This run uses the IHP SG13G2 PDK with a modified .lib file. The gates' delay, capacitance and power values were changed, so the results differ from those of the original IHP SG13G2. The other PDK files (.lef, .gds, wire RC) are unchanged.

**config.mk**
```make
export PLATFORM = ihp-sg13g2
export DESIGN_NAME = count_arbiter
export DESIGN_NICKNAME = d
export VERILOG_FILES = /design/src/rtl/count_arbiter.sv
export SDC_FILE = /design/constraint.sdc
export NUM_CORES = 1
export LEC_CHECK = 0
export BUFFER_PORTS_ARGS = -buffer_cell sg13g2_buf_2
export CORE_MARGIN = 20
export CORE_UTILIZATION = 56
export DETAILED_ROUTE_END_ITERATION = 8
export HOLD_SLACK_MARGIN = 0.08
export LIB_FILES = /design/modified/sg13g2_stdcell_typ_1p20V_25C.lib
export PLACE_DENSITY = 0.77
export REMOVE_ABC_BUFFERS = 1
export SYNTH_ARGS = -nofsm -noshare
export SYNTH_HDL_FRONTEND = slang
export SYNTH_SLANG_ARGS = --single-unit
```
**constraint.sdc**
```tcl
create_clock -name clk -period 1.6 [get_ports clk]
set_input_delay 0.4 -clock clk [delete_from_list [all_inputs] [get_ports clk]]
set_output_delay 0.4 -clock clk [all_outputs]
set_load 0.05 [all_outputs]
```
**src/rtl/count_arbiter.sv**
```systemverilog
// count_arbiter: round-robin owner of a shared counter unit.
// Each job runs CLEAR -> START -> WAIT -> RELEASE, and WAIT is bounded by a watchdog.
module count_arbiter #(
   parameter int NREQ    = 4,
   parameter int TIMEOUT = 32
) (
   input  logic            clk,
   input  logic            rst_n,
   input  logic [NREQ-1:0] req,
   output logic [NREQ-1:0] grant,
   output logic            busy,
   output logic            ctr_clr,
   output logic            ctr_go,
   input  logic            ctr_done,
   output logic [NREQ-1:0] ack,
   output logic            timeout
);
   localparam int IW = $clog2(NREQ);
   typedef enum logic [2:0] {IDLE, CLEAR, START, WAIT, RELEASE} state_e;
   state_e          state_q;
   logic [NREQ-1:0] grant_q, ack_q;
   logic            busy_q, clr_q, go_q, to_q, hit_d;
   logic [7:0]      wd_q;
   logic [IW-1:0]   last_q, own_q, sel_d;
   // first requester after the previous owner, wrapping modulo NREQ
   always_comb begin
      sel_d = last_q;
      hit_d = 1'b0;
      for (int i = 1; i <= NREQ; i++) begin
         if (!hit_d && req[IW'((int'(last_q) + i) % NREQ)]) begin
            sel_d = IW'((int'(last_q) + i) % NREQ);
            hit_d = 1'b1;
         end
      end
   end
   always_ff @(posedge clk or negedge rst_n) begin
      if (!rst_n) begin
         state_q <= IDLE;
         grant_q <= '0;
         ack_q   <= '0;
         busy_q  <= 1'b0;
         clr_q   <= 1'b0;
         go_q    <= 1'b0;
         to_q    <= 1'b0;
         wd_q    <= '0;
         last_q  <= IW'(NREQ - 1);
         own_q   <= '0;
      end else begin
         clr_q <= 1'b0;
         go_q  <= 1'b0;
         ack_q <= '0;
         to_q  <= 1'b0;
         case (state_q)
            IDLE: if (hit_d) begin
               state_q <= CLEAR;
               grant_q <= NREQ'(1) << sel_d;
               own_q   <= sel_d;
               busy_q  <= 1'b1;
               clr_q   <= 1'b1;
            end
            CLEAR: begin
               state_q <= START;
               go_q    <= 1'b1;
            end
            START: begin
               state_q <= WAIT;
               wd_q    <= '0;
            end
            WAIT: begin
               // completion wins over a simultaneous watchdog expiry
               if (ctr_done || wd_q == 8'(TIMEOUT - 1)) begin
                  state_q <= RELEASE;
                  clr_q   <= 1'b1;
                  ack_q   <= ctr_done ? grant_q : '0;
                  to_q    <= !ctr_done;
               end else begin
                  wd_q <= wd_q + 8'd1;
               end
            end
            RELEASE: begin
               state_q <= IDLE;
               grant_q <= '0;
               busy_q  <= 1'b0;
               last_q  <= own_q;
            end
            default: state_q <= IDLE;
         endcase
      end
   end
   assign grant   = grant_q;
   assign busy    = busy_q;
   assign ctr_clr = clr_q;
   assign ctr_go  = go_q;
   assign ack     = ack_q;
   assign timeout = to_q;
endmodule

```
**ihp-sg13g2_excerpts/config.mk**
```make
# From ihp-sg13g2/config.mk (excerpt)
# A value set with ?= is a default, which the design's own settings replace.
export DONT_USE_CELLS += \
sg13g2_lgcp_1 \
sg13g2_sighold \
sg13g2_slgcp_1 \
sg13g2_dfrbp_2
export IO_PLACER_V ?= Metal2
export IO_PLACER_H ?= Metal3
export CORE_MARGIN ?= 17.5
export PLACE_DENSITY ?= 0.65
export MIN_ROUTING_LAYER    ?= Metal2
export MAX_ROUTING_LAYER    ?= Metal5
```
**ihp-sg13g2_excerpts/tech.lef**
```lef
# From ihp-sg13g2/lef/sg13g2_tech.lef (excerpt)
LAYER Metal1
  TYPE ROUTING ;
  DIRECTION HORIZONTAL ;
  PITCH 0.42 ;
  WIDTH 0.16 ;
END Metal1
LAYER Metal2
  TYPE ROUTING ;
  DIRECTION VERTICAL ;
  PITCH 0.48 ;
  WIDTH 0.20 ;
END Metal2
LAYER Metal3
  TYPE ROUTING ;
  DIRECTION HORIZONTAL ;
  PITCH 0.42 ;
  WIDTH 0.20 ;
END Metal3
LAYER Metal4
  TYPE ROUTING ;
  DIRECTION VERTICAL ;
  PITCH 0.48 ;
  WIDTH 0.20 ;
END Metal4
LAYER Metal5
  TYPE ROUTING ;
  DIRECTION HORIZONTAL ;
  PITCH 0.42 ;
  WIDTH 0.20 ;
END Metal5
# From ihp-sg13g2/lef/sg13g2_stdcell.lef (excerpt)
SITE CoreSite
  CLASS CORE ;
  SIZE 0.48 BY 3.78 ;
END CoreSite
```
**ihp-sg13g2_excerpts/setRC.tcl**
```tcl
# From ihp-sg13g2/setRC.tcl (excerpt)
# Resistance in kohm and capacitance in pF, per um of wire. Final timing uses extracted values instead.
set_layer_rc -layer Metal2 -resistance 2.53519E-03 -capacitance 1.69121E-04
set_layer_rc -layer Metal3 -resistance 1.54329E-03 -capacitance 1.82832E-04
set_layer_rc -layer Metal4 -resistance 6.31424E-04 -capacitance 1.66454E-04
set_layer_rc -layer Metal5 -resistance 6.84051E-04 -capacitance 8.57431E-05
set_wire_rc -signal -resistance 2.07259E-03 -capacitance 1.73072E-04
set_wire_rc -clock -resistance 2.48603E-03 -capacitance 1.44812E-04
```
**ihp-sg13g2_excerpts/modified/cells.lib**
```liberty
/* Modified .lib (not the original IHP SG13G2 values) */
/* Excerpt of the modified library that the flow read. It holds, for a selection of cell families,
   the type with the most instances after synthesis of the first run. Some cells of the worst setup
   path after layout of the first run are included. Some of that path's arcs have their delay table,
   with only the index points near the path's slews and loads. Where several tables fit an arc's
   edges, the slowest sets its delay; tables that set no delay on this path are left out. Further
   tables are examples, with their first few index points only. Everything else is left out. */
/* /design/modified/sg13g2_stdcell_typ_1p20V_25C.lib (modified) */
library (sg13g2_stdcell_typ_1p20V_25C) {
  delay_model : table_lookup;
  capacitive_load_unit (1,pf);
  leakage_power_unit : "1pW";
  time_unit : "1ns";
  voltage_unit : "1V";
  nom_voltage : 1.2;
  power_lut_template (POWER_7x7ds1) {
    variable_1 : input_transition_time;
    variable_2 : total_output_net_capacitance;
  }
  lu_table_template (TIMING_DELAY_7x7ds1) {
    variable_1 : input_net_transition;
    variable_2 : total_output_net_capacitance;
  }
  power_lut_template (passive_POWER_7x1ds1) {
    variable_1 : input_transition_time;
  }
  cell (sg13g2_a21oi_1) {
    area : 9.072;
    cell_leakage_power : 54.949;
    pin (Y) {
      direction : "output";
      function : "!((A1*A2)+B1)";
      max_capacitance : 0.3;
      timing () {
        related_pin : "A1";
        timing_sense : negative_unate;
        timing_type : combinational;
        cell_rise (TIMING_DELAY_7x7ds1) {
          index_1 ("0.0186, 0.0966, 0.174");
          index_2 ("0.001, 0.0234");
          values ( \
            "0.0567613, 0.216231", \
            "0.0879038, 0.255506", \
            "0.104951, 0.288527" \
          );
        }
      }
      internal_power () {
        related_pin : "B1";
        rise_power (POWER_7x7ds1) {
          index_1 ("0.0186, 0.0966");
          index_2 ("0.001, 0.0234");
          values ( \
            "0.00127877, 0.00153391", \
            "0.00124488, 0.00139201" \
          );
        }
      }
    }
    pin (A1) {
      direction : "input";
      capacitance : 0.00337559;
    }
    pin (A2) {
      direction : "input";
      capacitance : 0.00341543;
    }
    pin (B1) {
      direction : "input";
      capacitance : 0.00322368;
    }
  }
  cell (sg13g2_and2_1) {
    area : 9.072;
    cell_leakage_power : 67.4289;
    pin (X) {
      direction : "output";
      function : "(A*B)";
      max_capacitance : 0.3;
      timing () {
        related_pin : "A";
        timing_sense : positive_unate;
        timing_type : combinational;
        cell_rise (TIMING_DELAY_7x7ds1) {
          index_1 ("0.0186, 0.0966, 0.174");
          index_2 ("0.001, 0.0234");
          values ( \
            "0.0616567, 0.125626", \
            "0.0915931, 0.156468", \
            "0.111238, 0.176881" \
          );
        }
      }
    }
    pin (A) {
      direction : "input";
      capacitance : 0.00294937;
    }
    pin (B) {
      direction : "input";
      capacitance : 0.0029419;
    }
  }
  cell (sg13g2_buf_1) {
    area : 7.2576;
    cell_leakage_power : 69.4997;
    pin (X) {
      direction : "output";
      function : "A";
      max_capacitance : 0.3;
      timing () {
        related_pin : "A";
        timing_sense : positive_unate;
        timing_type : combinational;
        cell_rise (TIMING_DELAY_7x7ds1) {
          index_1 ("0.0186, 0.0966, 0.174");
          index_2 ("0.001, 0.0234, 0.039");
          values ( \
            "0.0457248, 0.10609, 0.14618", \
            "0.0763364, 0.13729, 0.177445", \
            "0.095485, 0.157117, 0.197196" \
          );
        }
      }
    }
    pin (A) {
      direction : "input";
      capacitance : 0.0028066;
    }
  }
  cell (sg13g2_dfrbpq_1) {
    area : 48.9888;
    cell_leakage_power : 224.627;
    pin (Q) {
      direction : "output";
      function : "IQ";
      max_capacitance : 0.3;
      timing () {
        related_pin : "CLK";
        timing_sense : non_unate;
        timing_type : rising_edge;
        cell_fall (TIMING_DELAY_7x7ds1) {
          index_1 ("0.0186, 0.0966");
          index_2 ("0.001, 0.0234, 0.039");
          values ( \
            "0.192856, 0.261398, 0.304664", \
            "0.239868, 0.308566, 0.352004" \
          );
        }
      }
    }
    pin (CLK) {
      direction : "input";
      capacitance : 0.0025758;
      internal_power () {
        rise_power (passive_POWER_7x1ds1) {
          index_1 ("0.0186, 0.0966");
          values ( \
            "0.00662808, 0.0063963" \
          );
        }
      }
    }
    pin (D) {
      direction : "input";
      capacitance : 0.00132025;
    }
    pin (RESET_B) {
      direction : "input";
      capacitance : 0.00473059;
    }
    ff (IQ,IQN) {
      clear : "RESET_B'";
      clocked_on : "CLK";
      next_state : "D";
    }
  }
  cell (sg13g2_inv_1) {
    area : 5.4432;
    cell_leakage_power : 29.6115;
    pin (Y) {
      direction : "output";
      function : "!(A)";
      max_capacitance : 0.3;
      timing () {
        related_pin : "A";
        timing_sense : negative_unate;
        timing_type : combinational;
        cell_rise (TIMING_DELAY_7x7ds1) {
          index_1 ("0.0186, 0.0966");
          index_2 ("0.001, 0.0234, 0.039");
          values ( \
            "0.0242663, 0.100178, 0.151202", \
            "0.0470034, 0.150307, 0.203364" \
          );
        }
      }
    }
    pin (A) {
      direction : "input";
      capacitance : 0.00249468;
    }
  }
  cell (sg13g2_mux2_1) {
    area : 18.144;
    cell_leakage_power : 133.023;
    pin (X) {
      direction : "output";
      function : "(!S*A0)+(S*A1)";
      max_capacitance : 0.3;
      timing () {
        related_pin : "S";
        timing_sense : negative_unate;
        timing_type : combinational;
        when : "(A0 * !A1)";
        cell_fall (TIMING_DELAY_7x7ds1) {
          index_1 ("0.0966, 0.174, 0.3294");
          index_2 ("0.001, 0.0234, 0.039");
          values ( \
            "0.190911, 0.264177, 0.304413", \
            "0.214525, 0.28766, 0.328062", \
            "0.248398, 0.321637, 0.361928" \
          );
        }
      }
    }
    pin (A0) {
      direction : "input";
      capacitance : 0.00347569;
    }
    pin (A1) {
      direction : "input";
      capacitance : 0.00360576;
    }
    pin (S) {
      direction : "input";
      capacitance : 0.00631289;
    }
  }
  cell (sg13g2_nand2_1) {
    area : 7.2576;
    cell_leakage_power : 32.4982;
    pin (Y) {
      direction : "output";
      function : "!(A*B)";
      max_capacitance : 0.3;
    }
    pin (A) {
      direction : "input";
      capacitance : 0.00268391;
    }
    pin (B) {
      direction : "input";
      capacitance : 0.00276965;
    }
  }
  cell (sg13g2_nand3_1) {
    area : 9.072;
    pin (Y) {
      direction : "output";
      function : "!(A*B*C)";
      max_capacitance : 0.3;
      timing () {
        related_pin : "C";
        timing_sense : negative_unate;
        timing_type : combinational;
        cell_rise (TIMING_DELAY_7x7ds1) {
          index_1 ("0.0966, 0.174, 0.3294");
          index_2 ("0.001, 0.0234, 0.039");
          values ( \
            "0.094483, 0.213576, 0.281589", \
            "0.121298, 0.268053, 0.342729", \
            "0.157064, 0.35434, 0.446417" \
          );
        }
      }
    }
    pin (A) {
      direction : "input";
      capacitance : 0.00267819;
    }
    pin (B) {
      direction : "input";
      capacitance : 0.00279883;
    }
    pin (C) {
      direction : "input";
      capacitance : 0.00277063;
    }
  }
  cell (sg13g2_nor2_1) {
    area : 7.2576;
    cell_leakage_power : 53.9003;
    pin (Y) {
      direction : "output";
      function : "!(A+B)";
      max_capacitance : 0.3;
    }
    pin (A) {
      direction : "input";
      capacitance : 0.00255417;
    }
    pin (B) {
      direction : "input";
      capacitance : 0.00245201;
    }
  }
  cell (sg13g2_nor3_2) {
    area : 16.3296;
    pin (Y) {
      direction : "output";
      function : "!(A+B+C)";
      max_capacitance : 0.6;
      timing () {
        related_pin : "A";
        timing_sense : negative_unate;
        timing_type : combinational;
        cell_rise (TIMING_DELAY_7x7ds1) {
          index_1 ("0.0966, 0.174, 0.3294");
          index_2 ("0.001, 0.0468");
          values ( \
            "0.0872992, 0.277721", \
            "0.100993, 0.297719", \
            "0.11825, 0.333779" \
          );
        }
      }
    }
    pin (A) {
      direction : "input";
      capacitance : 0.00483814;
    }
    pin (B) {
      direction : "input";
      capacitance : 0.00483151;
    }
    pin (C) {
      direction : "input";
      capacitance : 0.00468035;
    }
  }
  cell (sg13g2_o21ai_1) {
    area : 9.072;
    cell_leakage_power : 82.316;
    pin (Y) {
      direction : "output";
      function : "!((A1+A2)*B1)";
      max_capacitance : 0.3;
      timing () {
        related_pin : "A1";
        timing_sense : negative_unate;
        timing_type : combinational;
        cell_rise (TIMING_DELAY_7x7ds1) {
          index_1 ("0.0186, 0.0966");
          index_2 ("0.001, 0.0234");
          values ( \
            "0.0835519, 0.279534", \
            "0.119185, 0.32004" \
          );
        }
      }
      internal_power () {
        related_pin : "B1";
        rise_power (POWER_7x7ds1) {
          index_1 ("0.0186, 0.0966");
          index_2 ("0.001, 0.0234");
          values ( \
            "0.00108747, 0.00141724", \
            "0.000988987, 0.00126568" \
          );
        }
      }
    }
    pin (A1) {
      direction : "input";
      capacitance : 0.00289953;
    }
    pin (A2) {
      direction : "input";
      capacitance : 0.00287292;
    }
    pin (B1) {
      direction : "input";
      capacitance : 0.00276028;
    }
  }
  cell (sg13g2_or4_1) {
    area : 14.5152;
    cell_leakage_power : 57.0901;
    pin (X) {
      direction : "output";
      function : "(A+B+C+D)";
      max_capacitance : 0.3;
      timing () {
        related_pin : "A";
        timing_sense : positive_unate;
        timing_type : combinational;
        cell_rise (TIMING_DELAY_7x7ds1) {
          index_1 ("0.0186, 0.0966, 0.174");
          index_2 ("0.001, 0.0234");
          values ( \
            "0.063497, 0.12896", \
            "0.103992, 0.169311", \
            "0.131975, 0.198455" \
          );
        }
      }
    }
    pin (A) {
      direction : "input";
      capacitance : 0.00230319;
    }
    pin (B) {
      direction : "input";
      capacitance : 0.00222246;
    }
    pin (C) {
      direction : "input";
      capacitance : 0.00219331;
    }
    pin (D) {
      direction : "input";
      capacitance : 0.00212024;
    }
  }
}
```
# results with the modified .lib
The excerpt's cells in the synthesized netlist of the first run
- cells by type (cell type ; number ; total area (µm²)):
    dfrbpq_1 ; 27 ; 1322.7
    a21oi_1 ; 12 ; 108.9
    nand2_1 ; 12 ; 87.1
    nor2_1 ; 12 ; 87.1
    o21ai_1 ; 10 ; 90.7
    and2_1 ; 8 ; 72.6
    inv_1 ; 8 ; 43.5
    or4_1 ; 3 ; 43.5
    mux2_1 ; 2 ; 36.3
    nand3_1 ; 2 ; 18.1
    buf_1 ; 2 ; 14.5
    nor3_2 ; 1 ; 16.3
    types not in the excerpt (14) ; 31 ; 350.2
    all cells ; 130 ; 2291.6

Worst setup path after layout of the first run, arc by arc
With extracted wires. A load is pins plus wire; the timer also models wire resistance, so a delay can differ from the table's value at that load.
- path type: register to register
- clock arrival at the launching flip-flop: 0.1852 ns
- arcs (cell type ; timing arc ; edges ; input wire delay (ns) ; slew at the input (ns) ; load (pF) ; arc delay (ns)):
    dfrbpq_1 ; CLK -> Q ; rise -> fall ; 0.0000 ; 0.0622 ; 0.0288 ; 0.3028
    nor3_2 ; A -> Y ; fall -> rise ; 0.0002 ; 0.1175 ; 0.0160 ; 0.1539
    nand3_1 ; B -> Y ; rise -> fall ; 0.0001 ; 0.1259 ; 0.0222 ; 0.3477
    nand3_1 ; C -> Y ; fall -> rise ; 0.0002 ; 0.3236 ; 0.0086 ; 0.2217
    mux2_1 ; S -> X ; rise -> fall ; 0.0001 ; 0.1635 ; 0.0017 ; 0.2137
- arrival time: 1.4256 ns
- required time: 1.6577 ns
- slack: 0.2321 ns

# results with the modified .lib
==> out/results.tsv, run 1 <==
metric	value	unit
max-fanout violation count	0	
I/O pin count	19	
dpl cells	151	
worst reg-to-reg path cell count	4	
final hold viol count	0	
Layout Nets	165	
Num CTS Buffers	5	
via count	1002	
worst slew pin tran	324	ps
Post-CTS Resized	0	
Worst-path clk slew	70	ps
share of the yosys chip area belonging to registers	0.577	
hold path start	grant[0]$_DFFE_PN0P_	
VDD IR-drop max	4.62	mV
CTS tree	done	
crit-path cells	nor3_2, nand3_1, nand3_1, mux2_1	
Yosys reg bits	27	
synthesized area	2290	sq um
Hold Crit Class	flip-flop to flip-flop	
WP data arrival	1430	ps
chip width	104	microns
# DRC	0	
slowest stage cell, crit path	nand3_1	
Worst Path Required	1660	ps
DRT iter0 DRCs	43	
Cell Pwr Density	595	nW/um^2
first-pass GRT wire length	5960	microns
Setup violations, final	0	
CP Launch Point	wd_q[5]$_DFFE_PN0P_	
reg2reg setup slack	230	ps
wire length per cell	23.9	microns
CP Class	flip-flop to flip-flop	
Placer Congestion	0.499	
H-tree Lvls	2	
Post-CTS Setup Inserts	0	
Core Box Area	3830	sq um
unrepaired setup endpoints after global routing	no	
Metal3 wire length	1680	microns
Metal4 WL	71	microns
gate count of the mapped netlist	130	
syn avg cell area	17.6	sq um
leakage	53.4	nW
FILL cells	185	
outcome	completed	
CTS max path bufs	2	
pin count of the biggest net entering global routing	9	
drt pass-1 iters	4	
setup TNS	0	ps
die area	10800	sq um
multi-input logic area	911	sq um
CP Launch Type	flip-flop	
PortBufs	18	
cell count along the critical path	4	
cell family with most CP delay	simple AND/OR/NAND/NOR gates	
Routed WL	3750	microns
DP HPWL	2880	microns
Yosys top cell area share	0.577	
Hold Path Sink	ack[0]$_DFF_PN0_	
most common cell after layout, fill and taps aside	dfrbpq_1	
GRT Total Usage	0.0516	
area leader, netlist	dfrbpq_1	
vias in the first global route	1009	
crit path max fanout	7	
Max Freq	731	MHz
WP buf/inv	0	
fin crit period	1370	ps
crit share post-route	0.855	
ANT nets after route	0	
Clock Skews	9.65	ps
post-route non-filler standard cell count	157	
remaining global-route overflow	0	
max_slew headroom	0.871	
flip-flop and latch area	1320	sq um
Max Slew Vio Count	0	
Area Overhead vs Synth	10.4	%
n_taps	0	
share of layout cells above drive strength 1	0.178	
Synth cell types	26	
chip height	104	microns
CP Capture Type	flip-flop	
commonest non-fill, non-tap cells in the layout	27 x dfrbpq_1, 23 x buf_2, 12 x nor2_1, 12 x a21oi_1, 12 x nand2_1	
synthesis warning total	1	
hold buffers post-CTS	0	
FF-to-FF Start	wd_q[5]$_DFFE_PN0P_	
Worst path max stage delay	350	ps
CTS root buf	buf_2	
Site Rows	16	
routed length on Metal2	2000	microns
reg2reg end	wd_q[1]$_DFFE_PN0P_	
initial antenna violation count	0	
Worst-Skew Late Latency	190	ps
antenna diode count	0	
Max Cap Violations	0	
Avg Vias per Cell	6.38	
top_reg_cell synth	dfrbpq_1	
WHS Path Cells	1	
Critical Path Most Common Cell	nand3_1	
initial core utilization	0.598	
top post-synthesis cells by area	dfrbpq_1 58%, a21oi_1 4.8%, o21ai_1 4.0%	
# clock sinks	27	
==> state kept, by name, indices dropped and copies added (netlist names) <==
name / count
ack: 4
busy: 1
ctr_clr: 1
ctr_go: 1
grant: 4
last_q: 2
own_q: 2
state_q: 3
timeout: 1
wd_q: 8
==> kinds of logic after synthesis <==
family	count (synthesis)	share of synthesized area
and+or+nand+nor	68	0.288
AOI/OAI and AO/OA	23	0.0934
DFF	27	0.577
muxes	2	0.0158
buffers and inverters	10	0.0253
==> how the worst max path moves through the flow <==
stage,to
5_1_grt,wd_q[1]$_DFFE_PN0P_
6_report,wd_q[1]$_DFFE_PN0P_
4_1_cts,wd_q[1]$_DFFE_PN0P_
2_1_floorplan,wd_q[5]$_DFFE_PN0P_
3_3_place_gp,grant[1]$_DFFE_PN0P_
3_5_place_dp,grant[1]$_DFFE_PN0P_
==> cell type report <==
class / count / area share
clock buffer: 6 / 0.0208
inverter: 8 / 0.0172
multi-input combinational: 93 / 0.360
sequential: 27 / 0.523
timing repair buffer: 23 / 0.0789
==> synthesized netlist by cell type, types with 3 or more instances <==
library cell,n
a21oi_1,12
and2_1,8
nand2b_1,4
and3_1,3
dfrbpq_1,27
or4_1,3
or3_1,3
inv_1,8
nor3_1,7
nand2_1,12
o21ai_1,10
nor2_1,12
==> report_power, final <==
group / switching (mW) / total (mW) / internal [mW]
Clock: 0.130 / 0.202 / 0.0713
Sequential: 0.0917 / 0.793 / 0.701
Combinational: 0.357 / 0.509 / 0.152
Total: 0.579 / 1.50 / 0.925
==> through the flow <==
stage	hold WS, ps	setup slack [ps]	power, mW	util	area (sq um)
after floorplan	310	336	1.13	-	2280
after global placement	320	263	1.29	0.646	2480
after detailed placement	329	218	1.31	0.646	2480
after CTS	353	239	1.51	0.660	2530
after global routing	367	103	1.60	0.660	2530
final	347	232	1.50	0.660	2530
==> metal layers <==
metal,GRT usage,share of wire,up-vias
Metal1,-,-,528
Metal2,0.133,0.53,458
Metal3,0.0804,0.45,16
Metal4,0,0.019,0
Metal5,0,0,-
Note: power is estimated with default switching activity, not from simulation.
==> run 2: changes to the inputs <==
--- a/config.mk
+++ b/config.mk
@@ -12,6 +12,7 @@
 export HOLD_SLACK_MARGIN = 0.08
 export LIB_FILES = /design/modified/sg13g2_stdcell_typ_1p20V_25C.lib
 export PLACE_DENSITY = 0.77
+export RECOVER_POWER = 50
 export REMOVE_ABC_BUFFERS = 1
 export SYNTH_ARGS = -nofsm -noshare
 export SYNTH_HDL_FRONTEND = slang
# results with the modified .lib
==> out/results.tsv, run 2 (synthesis results as in run 1) <==
metric	value	unit
outcome	completed	
Worst Path Required	1660	ps
CP Capture Type	flip-flop	
vias in the first global route	1009	
CTS tree	done	
Placer Congestion	0.499	
reg2reg end	wd_q[1]$_DFFE_PN0P_	
FILL cells	186	
Site Rows	16	
max_slew headroom	0.870	
# clock sinks	27	
CP Launch Point	wd_q[5]$_DFFE_PN0P_	
Setup violations, final	0	
reg2reg setup slack	230	ps
crit path max fanout	7	
initial core utilization	0.598	
Worst-Skew Late Latency	190	ps
WP data arrival	1430	ps
CP Launch Type	flip-flop	
DRT iter0 DRCs	45	
first-pass GRT wire length	5960	microns
hold_ws	347	ps
H-tree Lvls	2	
WHS Path Cells	1	
max-fanout violation count	0	
CTS max path bufs	2	
I/O pin count	19	
worst slew pin tran	326	ps
Cell Pwr Density	595	nW/um^2
crit share post-route	0.858	
PortBufs	18	
worst reg-to-reg path cell count	4	
VDD IR-drop max	4.62	mV
wire length per cell	23.9	microns
Post-CTS Resized	0	
setup TNS	0	ps
commonest non-fill, non-tap cells in the layout	27 x dfrbpq_1, 20 x buf_2, 12 x nor2_1, 12 x a21oi_1, 12 x nand2_1	
chip height	104	microns
n_taps	0	
fin crit period	1370	ps
final hold viol count	0	
hold buffers post-CTS	0	
CP Class	flip-flop to flip-flop	
most flop-heavy register	wd_q	
unrepaired setup endpoints after global routing	no	
Area Overhead vs Synth	10.1	%
Core Box Area	3830	sq um
Clock Skews	9.65	ps
CTS root buf	buf_2	
Largest register FFs	8	
leakage	53.5	nW
antenna diode count	0	
Post-CTS Setup Inserts	0	
remaining global-route overflow	0	
Worst-path clk slew	70	ps
hold path start	grant[0]$_DFFE_PN0P_	
die area	10800	sq um
Hold Crit Class	flip-flop to flip-flop	
chip width	104	microns
pin count of the biggest net entering global routing	9	
drt pass-1 iters	4	
initial antenna violation count	0	
share of layout cells above drive strength 1	0.159	
# DRC	0	
Max Slew Vio Count	0	
Max Cap Violations	0	
Avg Vias per Cell	6.39	
Routed WL	3750	microns
GRT Total Usage	0.0516	
Hold Path Sink	ack[0]$_DFF_PN0_	
FF-to-FF Start	wd_q[5]$_DFFE_PN0P_	
Max Freq	729	MHz
ANT nets after route	0	
DP HPWL	2880	microns
Num CTS Buffers	5	
via count	1003	
most common cell after layout, fill and taps aside	dfrbpq_1	
Layout Nets	165	
## run 2: cell types whose count changed in the layout (fill, tap and decap cells not counted)
| cell | change |
|---|---|
| buf_1 | +3 |
| buf_2 | -3 |
## run 2: routing by layer
metal,GRT usage,wire length (microns)
Metal2,0.133,2000
Metal3,0.0804,1680
Metal5,0,0
Metal4,0,65
## run 2: cell type report
class	instances	area (sq um)	area share
inverters	8	43.5	0.0173
repair buffers	23	194	0.0769
flip-flops and latches	27	1320	0.524
clock buffers	6	52.6	0.0208
multi-input cells	93	911	0.361
## run 2: power breakdown
part | internal, mW | switching [mW]
Clock | 0.0713 | 0.130
Sequential | 0.701 | 0.0916
Combinational | 0.151 | 0.357
## run 2: how the worst max path moves through the flow
stage	cells past startpoint	to
final	4	wd_q[1]$_DFFE_PN0P_
after global routing	4	wd_q[1]$_DFFE_PN0P_
after CTS	4	wd_q[1]$_DFFE_PN0P_
after detailed placement	5	grant[1]$_DFFE_PN0P_
after global placement	5	grant[1]$_DFFE_PN0P_
after floorplan	4	wd_q[5]$_DFFE_PN0P_
## run 2: metrics by stage
step	util	worst slack, ps	total power, mW	cell area (sq um)	std cells
6_report	0.659	227	1.50	2520	157
5_1_grt	0.659	103	1.60	2520	157
4_1_cts	0.660	239	1.51	2530	157
3_5_place_dp	0.646	218	1.31	2480	151
3_3_place_gp	0.646	263	1.29	2480	151
2_1_floorplan	-	336	1.13	2280	128
## run 2: critical path, stage by stage (launching register included)
cell,delay [ps]
dfrbpq_1,300
nor3_2,150
nand3_1,350
nand3_1,220
mux2_1,210
